===== config.mk =====
export PLATFORM = asap7
export DESIGN_NAME = id_ex_stage_reg
export DESIGN_NICKNAME = d
export VERILOG_FILES = /design/src/rtl/pipe_pkg.sv /design/src/rtl/hazard_detect.sv /design/src/rtl/id_ex_stage_reg.sv
export SDC_FILE = /design/constraint.sdc
export NUM_CORES = 1
export LEC_CHECK = 0
export BUFFER_PORTS_ARGS = -buffer_cell BUFx2_ASAP7_75t_R
export CAP_MARGIN = 20
export CORE_MARGIN = 1.5
export CORE_UTILIZATION = 49
export CORNER = BC
export DETAILED_ROUTE_END_ITERATION = 12
export PLACE_DENSITY = 0.81
export SYNTH_ARGS = -nofsm -noshare
export SYNTH_HDL_FRONTEND = slang
export SYNTH_HIERARCHICAL = 1
export SYNTH_MINIMUM_KEEP_SIZE = 0
export SYNTH_SLANG_ARGS = --single-unit
export TNS_END_PERCENT = 5

===== constraint.sdc =====
# times in ps, capacitances in fF
create_clock -name clk -period 235 [get_ports clk]
set_input_delay 11.75 -clock clk [delete_from_list [all_inputs] [get_ports clk]]
set_output_delay 11.75 -clock clk [all_outputs]
set_load 1 [all_outputs]

===== src/rtl/pipe_pkg.sv =====
// pipe_pkg: shared pipeline definitions.
//   Bit positions of the 12-bit decoder control bundle, MSB first:
//     [11] RegWrite  [10:9] ResultSrc  [8] MemWrite  [7] Branch
//     [6] ALUSrc  [5:4] ALUOp  [3] RegWriteF  [2] MemSrc  [1] DSrc  [0] spare (0)
//   RESSRC_MEM is the ResultSrc encoding of a load (value arrives from memory).
package pipe_pkg;
    localparam int CTRL_W          = 12;
    localparam int CTRL_REGWRITE   = 11;
    localparam int CTRL_RESSRC_MSB = 10;
    localparam int CTRL_RESSRC_LSB = 9;
    localparam int CTRL_MEMWRITE   = 8;
    localparam int CTRL_BRANCH     = 7;
    localparam int CTRL_ALUSRC     = 6;
    localparam int CTRL_ALUOP_MSB  = 5;
    localparam int CTRL_ALUOP_LSB  = 4;
    localparam int CTRL_REGWRITEF  = 3;
    localparam int CTRL_MEMSRC     = 2;
    localparam int CTRL_DSRC       = 1;
    localparam int CTRL_SPARE      = 0;

    localparam logic [1:0] RESSRC_MEM = 2'b01;
endpackage


===== src/rtl/hazard_detect.sv =====
// hazard_detect: combinational load-use, stall and flush logic.
//   Inputs : state of the instruction in EX (valid, RegWrite, RegWriteF,
//            ResultSrc, rd) and the source usage of the instruction in ID.
//            pc_src_e (taken branch from EX), hold_e (EX busy).
//   Outputs: load_use, stall_f, stall_d, flush_d.
import pipe_pkg::*;

module hazard_detect #(
    parameter int RAW = 5
) (
    input  logic           valid_e,
    input  logic           regwrite_e,
    input  logic           regwrite_f_e,
    input  logic [1:0]     ressrc_e,
    input  logic [RAW-1:0] rd_e,
    input  logic [RAW-1:0] rs1_d,
    input  logic [RAW-1:0] rs2_d,
    input  logic           rs1_f_d,
    input  logic           rs2_f_d,
    input  logic           rs1_use_d,
    input  logic           rs2_use_d,
    input  logic           pc_src_e,
    input  logic           hold_e,
    output logic           load_use,
    output logic           stall_f,
    output logic           stall_d,
    output logic           flush_d
);
    logic hit1;
    logic hit2;
    logic dest_ok;

    // Integer x0 is hard-wired so it never hazards; FP f0 is a real register.
    assign dest_ok = regwrite_f_e | (rd_e != '0);

    // A source only matches a destination in the same register file.
    assign hit1 = rs1_use_d & (rs1_d == rd_e) & (rs1_f_d == regwrite_f_e) & dest_ok;
    assign hit2 = rs2_use_d & (rs2_d == rd_e) & (rs2_f_d == regwrite_f_e) & dest_ok;

    assign load_use = valid_e & (ressrc_e == RESSRC_MEM)
                    & (regwrite_e | regwrite_f_e) & (hit1 | hit2);

    // A taken branch squashes the dependent instruction, so it cancels the
    // load-use stall. A hold freezes everything and defers the flush; the
    // branch unit re-asserts pc_src_e once the hold drops.
    assign flush_d = pc_src_e & ~hold_e;
    assign stall_f = hold_e | (load_use & ~pc_src_e);
    assign stall_d = stall_f;
endmodule


===== src/rtl/id_ex_stage_reg.sv =====
// id_ex_stage_reg: ID/EX pipeline register with hazard control.
//   Captures decoder control and operands each cycle and presents them to EX
//   one clock later. A bubble (ctrl 0, valid_e 0) is loaded on a taken branch
//   or a load-use hazard; hold_e freezes the whole EX slot.
//   Ports: clk, reset (sync, active high); *_d decode-stage inputs;
//          pc_src_e, hold_e from EX; *_e registered outputs, valid_e;
//          stall_f, stall_d, flush_d to the front end.
//   valid_d/valid_e qualify the slot: 0 means the contents are a bubble and
//   must have no architectural effect.
//   Optional macro ID_EX_HAZARD_STATS_EN adds saturating 32-bit counters
//   stall_cnt (load-use stall cycles) and flush_cnt (flush cycles).
import pipe_pkg::*;

module id_ex_stage_reg #(
    parameter int XLEN = 32,
    parameter int RAW  = 5
) (
    input  logic              clk,
    input  logic              reset,
    input  logic              valid_d,
    input  logic [CTRL_W-1:0] ctrl_d,
    input  logic [XLEN-1:0]   rd1_d,
    input  logic [XLEN-1:0]   rd2_d,
    input  logic [XLEN-1:0]   pc_d,
    input  logic [XLEN-1:0]   imm_d,
    input  logic [RAW-1:0]    rs1_d,
    input  logic [RAW-1:0]    rs2_d,
    input  logic [RAW-1:0]    rd_d,
    input  logic              rs1_f_d,
    input  logic              rs2_f_d,
    input  logic              rs1_use_d,
    input  logic              rs2_use_d,
    input  logic [2:0]        funct3_d,
    input  logic              funct7b5_d,
    input  logic              pc_src_e,
    input  logic              hold_e,
    output logic [CTRL_W-1:0] ctrl_e,
    output logic [XLEN-1:0]   rd1_e,
    output logic [XLEN-1:0]   rd2_e,
    output logic [XLEN-1:0]   pc_e,
    output logic [XLEN-1:0]   imm_e,
    output logic [RAW-1:0]    rs1_e,
    output logic [RAW-1:0]    rs2_e,
    output logic [RAW-1:0]    rd_e,
    output logic [2:0]        funct3_e,
    output logic              funct7b5_e,
    output logic              valid_e,
`ifdef ID_EX_HAZARD_STATS_EN
    output logic [31:0]       stall_cnt,
    output logic [31:0]       flush_cnt,
`endif
    output logic              stall_f,
    output logic              stall_d,
    output logic              flush_d
);
    logic load_use;
    logic rd_is_f_e;

    // Destination file of the instruction in EX.
    assign rd_is_f_e = ctrl_e[CTRL_REGWRITEF];

    hazard_detect #(.RAW(RAW)) u_hazard (
        .valid_e      (valid_e),
        .regwrite_e   (ctrl_e[CTRL_REGWRITE]),
        .regwrite_f_e (rd_is_f_e),
        .ressrc_e     (ctrl_e[CTRL_RESSRC_MSB:CTRL_RESSRC_LSB]),
        .rd_e         (rd_e),
        .rs1_d        (rs1_d),
        .rs2_d        (rs2_d),
        .rs1_f_d      (rs1_f_d),
        .rs2_f_d      (rs2_f_d),
        .rs1_use_d    (rs1_use_d),
        .rs2_use_d    (rs2_use_d),
        .pc_src_e     (pc_src_e),
        .hold_e       (hold_e),
        .load_use     (load_use),
        .stall_f      (stall_f),
        .stall_d      (stall_d),
        .flush_d      (flush_d)
    );

    always_ff @(posedge clk) begin
        if (reset) begin
            ctrl_e     <= '0;
            valid_e    <= 1'b0;
            rd1_e      <= '0;
            rd2_e      <= '0;
            pc_e       <= '0;
            imm_e      <= '0;
            rs1_e      <= '0;
            rs2_e      <= '0;
            rd_e       <= '0;
            funct3_e   <= '0;
            funct7b5_e <= 1'b0;
        end else if (!hold_e) begin
            // Data fields always follow D; on a bubble they are don't-care
            // because ctrl and valid are cleared.
            rd1_e      <= rd1_d;
            rd2_e      <= rd2_d;
            pc_e       <= pc_d;
            imm_e      <= imm_d;
            rs1_e      <= rs1_d;
            rs2_e      <= rs2_d;
            rd_e       <= rd_d;
            funct3_e   <= funct3_d;
            funct7b5_e <= funct7b5_d;
            if (pc_src_e || load_use) begin
                ctrl_e  <= '0;
                valid_e <= 1'b0;
            end else begin
                ctrl_e  <= ctrl_d;
                valid_e <= valid_d;
            end
        end
    end

`ifdef ID_EX_HAZARD_STATS_EN
    logic stall_inc;
    assign stall_inc = load_use & ~pc_src_e & ~hold_e;

    always_ff @(posedge clk) begin
        if (reset) begin
            stall_cnt <= '0;
            flush_cnt <= '0;
        end else begin
            if (stall_inc && (stall_cnt != '1)) stall_cnt <= stall_cnt + 32'd1;
            if (flush_d && (flush_cnt != '1)) flush_cnt <= flush_cnt + 32'd1;
        end
    end
`endif
endmodule


==> reports/metrics.yaml <==
outcome: "finished, violations left"
violations: "setup timing"
setup_viol: 3
num_vias: 10861
min_path_type: "input pin to flop"
fmax_ghz: 4.09
rsz0062_at_grt: "yes"
io_pins: 331
final_cell_area_sq_um: 164
combPwrFrac_pct: 22.0
max-vdd-ir-drop_mv: 8.44
ys_top_cells_by_area: "DFFHQNx1 (48%), OA211x2 (17%), NAND2x1 (14%)"
finalClockSkew_ps: 3.38
tritoncts: "built"
critPathMaxStageDelay_ps: 42
viasPerCell: 6.46
synth.avg_cell_area_sq_um: 0.131
detail-route-antenna-nets: 0
synth_seq_cells: 160
synth_ff_type: "DFFHQNx1"
total_power_mw: 2.91
timing.slew.headroom_pct: 58.8
grt_pass1_vias: 8421
postSynth.asyncResetShare_pct: 0
cp.arrival_ps: 233
drt_iter0_markers: 160
synth_compound_gate_area_share_pct: 19.5
placed_area_sq_um: 121
wire_per_inst_microns: 2.26
reg2reg_to: "ctrl_e[7]"
ff2ff_path_depth: 9
drtPass1Iterations: 4
grt_first_pass_wirelength_mm: 4.39
gp_congestion: 0.559
fp.dieArea_sq_um: 294
path_clk_slew_ps: 14
synthXorXnorAreaFrac_pct: 1.84
syn_area_sq_um: 98.2
slowest_stage: "DFFHQNx1"
report.final.slew_viol_count: 0
hold_viol: 0
powerDensity_nw_per_um2: 17700
initial_core_util_pct: 50.6
fin_util_pct: 84.7
fin_tns_setup_ps: -18.8
crit_type: "flop to primary output"
synth_top_area_share_pct: 47.5
worstPathRequired_ps: 223
syn-num-nets: 918
cp-endpoint: "stall_d"
cp-start-kind: "flop"
io_buffers: 330
fp.dieH_microns: 17.2
place_inst: 1142
core_area_sq_um: 194
yosysWarnings: 33
worst_slack_ps: -9.35
grt_overflow: 0
fin_nets: 1734
yosysUniqueCellTypes: 23
maxCapViolCount: 0
syn_to_final_growth_pct: 67.4
grtUsageTotal_pct: 11.5
drive_above_1_share_pct: 66.5
synth_common_cells: "INVx1 (176), DFFHQNx1 (160), NAND2x1 (160)"
critPathBufInv: 2
grt_max_degree: 83
yosys.area_share.simple_pct: 16.2
switching_share_pct: 26.7
seq_area_frac_synth_pct: 47.5
intPower_mw: 2.13
final_cells: 1681
finalCritPeriodShare_pct: 104
synth_most_common_cell: "INVx1"
cts.htree.levels: 4
whs_ps: 4.57
synth_comb_area_leader: "compound AO/OA/AOI/OAI gates"
hpwl_mm: 1.89
cp.depth: 7
r2r_setup_slack_ps: -0.4
insertion_delay_ps: 62
drc: 0
rows: 51
power.clock.fraction_pct: 38.4
pre_cts_slack_ps: 25.8
crit_path_end_kind: "primary output"
cpLargestDelayFamily: "simple AND/OR/NAND/NOR gates"
die_width_microns: 17.2
routed_wl_mm: 3.81
worst_slew_pin_slew_ps: 132
cp_cell_sequence: "INVx2, XNOR2x1, AND4x1, AND4x1, OA21x2, AO21x2, BUFx3"
syn_inst: 750
crit_start: "rd_e[3]"
root_buffer: "BUFx4"
final.min_clock_period_ps: 244
worst_r2r_startpoint: "rd_e[2]"
cts_sinks: 160
yosys.area.top_type: "DFFHQNx1"
seqPwrFrac_pct: 39.6
num_antenna_cells: 0
cp_max_fo: 4
cts_buffer_depth: 2
net-switching-power_mw: 0.777
p_leak_nw: 100
crit_top_cell: "AND4x1"
numCtsBuffers: 17
synth-adder-area-share_pct: 0
==> cells in the final DEF, fill, tap and decap left out <==
master / instances
BUFx12: 1
INVx1: 171
BUFx4: 1
NOR2x1: 1
BUFx6f: 8
INVx6: 2
INVx5: 4
XNOR2x1: 3
INVx2: 5
AO21x2: 1
CKINVDCx6p67: 1
AND4x1: 4
INVx4: 1
XNOR2x2: 7
XOR2x2: 1
AOI21x1: 14
NAND2x1: 160
OR2x2: 1
BUFx2: 825
DFFHQNx1: 160
BUFx3: 20
OA211x2: 147
OR5x1: 1
INVx3: 1
OR3x1: 13
BUFx24: 4
AND3x1: 1
OA21x2: 2
BUFx10: 16
AO21x1: 1
BUFx4f: 1
CKINVDCx5p33: 1
==> cell type report <==
cell class	count	area [sq um]
inverters	177	7.86
well taps	102	2.97
clock inverters	9	1.39
clock buffers	23	5.10
multi-input cells	357	36.9
flip-flops and latches	160	46.7
repair buffers	853	63.4
fillers	600	29.8
==> per-layer routing <==
metal,global-route usage (%),wire [microns],vias up
M7,0,0,-
M6,0,0,0
M5,4.68,214,0
M4,6.52,571,220
M3,21.5,1910,1069
M2,23.9,1120,5579
M1,-,-,3993
==> worst min-delay path by stage <==
stage | startpoint | to | slack (ps) | cells after the start
2_1_floorplan | reset | ctrl_e[8] | 19 | 2
3_3_place_gp | rd1_d[21] | rd1_e[21] | 34 | 2
3_5_place_dp | rd2_d[6] | rd2_e[6] | 34 | 2
4_1_cts | imm_d[9] | imm_e[9] | -32 | 2
5_1_grt | rd1_d[4] | rd1_e[4] | 1 | 5
6_report | hold_e | ctrl_e[0] | 5 | 3
==> cells by family after synthesis <==
| kind of cell | after synthesis |
|---|---|
| simple gates | 181 |
| flops | 160 |
| xor+xnor | 11 |
| buf+inv | 233 |
| compound gates | 165 |
==> worst min-delay path, stage by stage <==
cell,delay [ps]
BUFx6f,26
NAND2x1,24
AOI21x1,7
==> flip-flops by register name, indices dropped and copies added (netlist names) <==
signal and cells:
imm_e 32, rd1_e 32, valid_e 1, pc_e 32, ctrl_e 12, funct3_e 3
rs1_e 5, rd2_e 32, rs2_e 5, funct7b5_e 1, rd_e 5
==> repair_timing <==
action,4_1_cts,5_1_grt
endpoints found under the hold margin,160,81
hold buffers,237,260
setup endpoints to repair,2,2
setup buffers,5,5
pin swaps,7,5
resized for setup,7,0
==> power by group through the flow <==
stage                     combinational (mW)  sequential, mW  clock (mW)
after floorplan                        0.265            1.17           0
after global placement                 0.404            1.17           0
after detailed placement               0.407            1.18           0
after CTS                              0.506            1.15        1.11
after global routing                   0.660            1.15        1.14
final                                  0.639            1.15        1.12
Power figures use the tool's default switching activity.
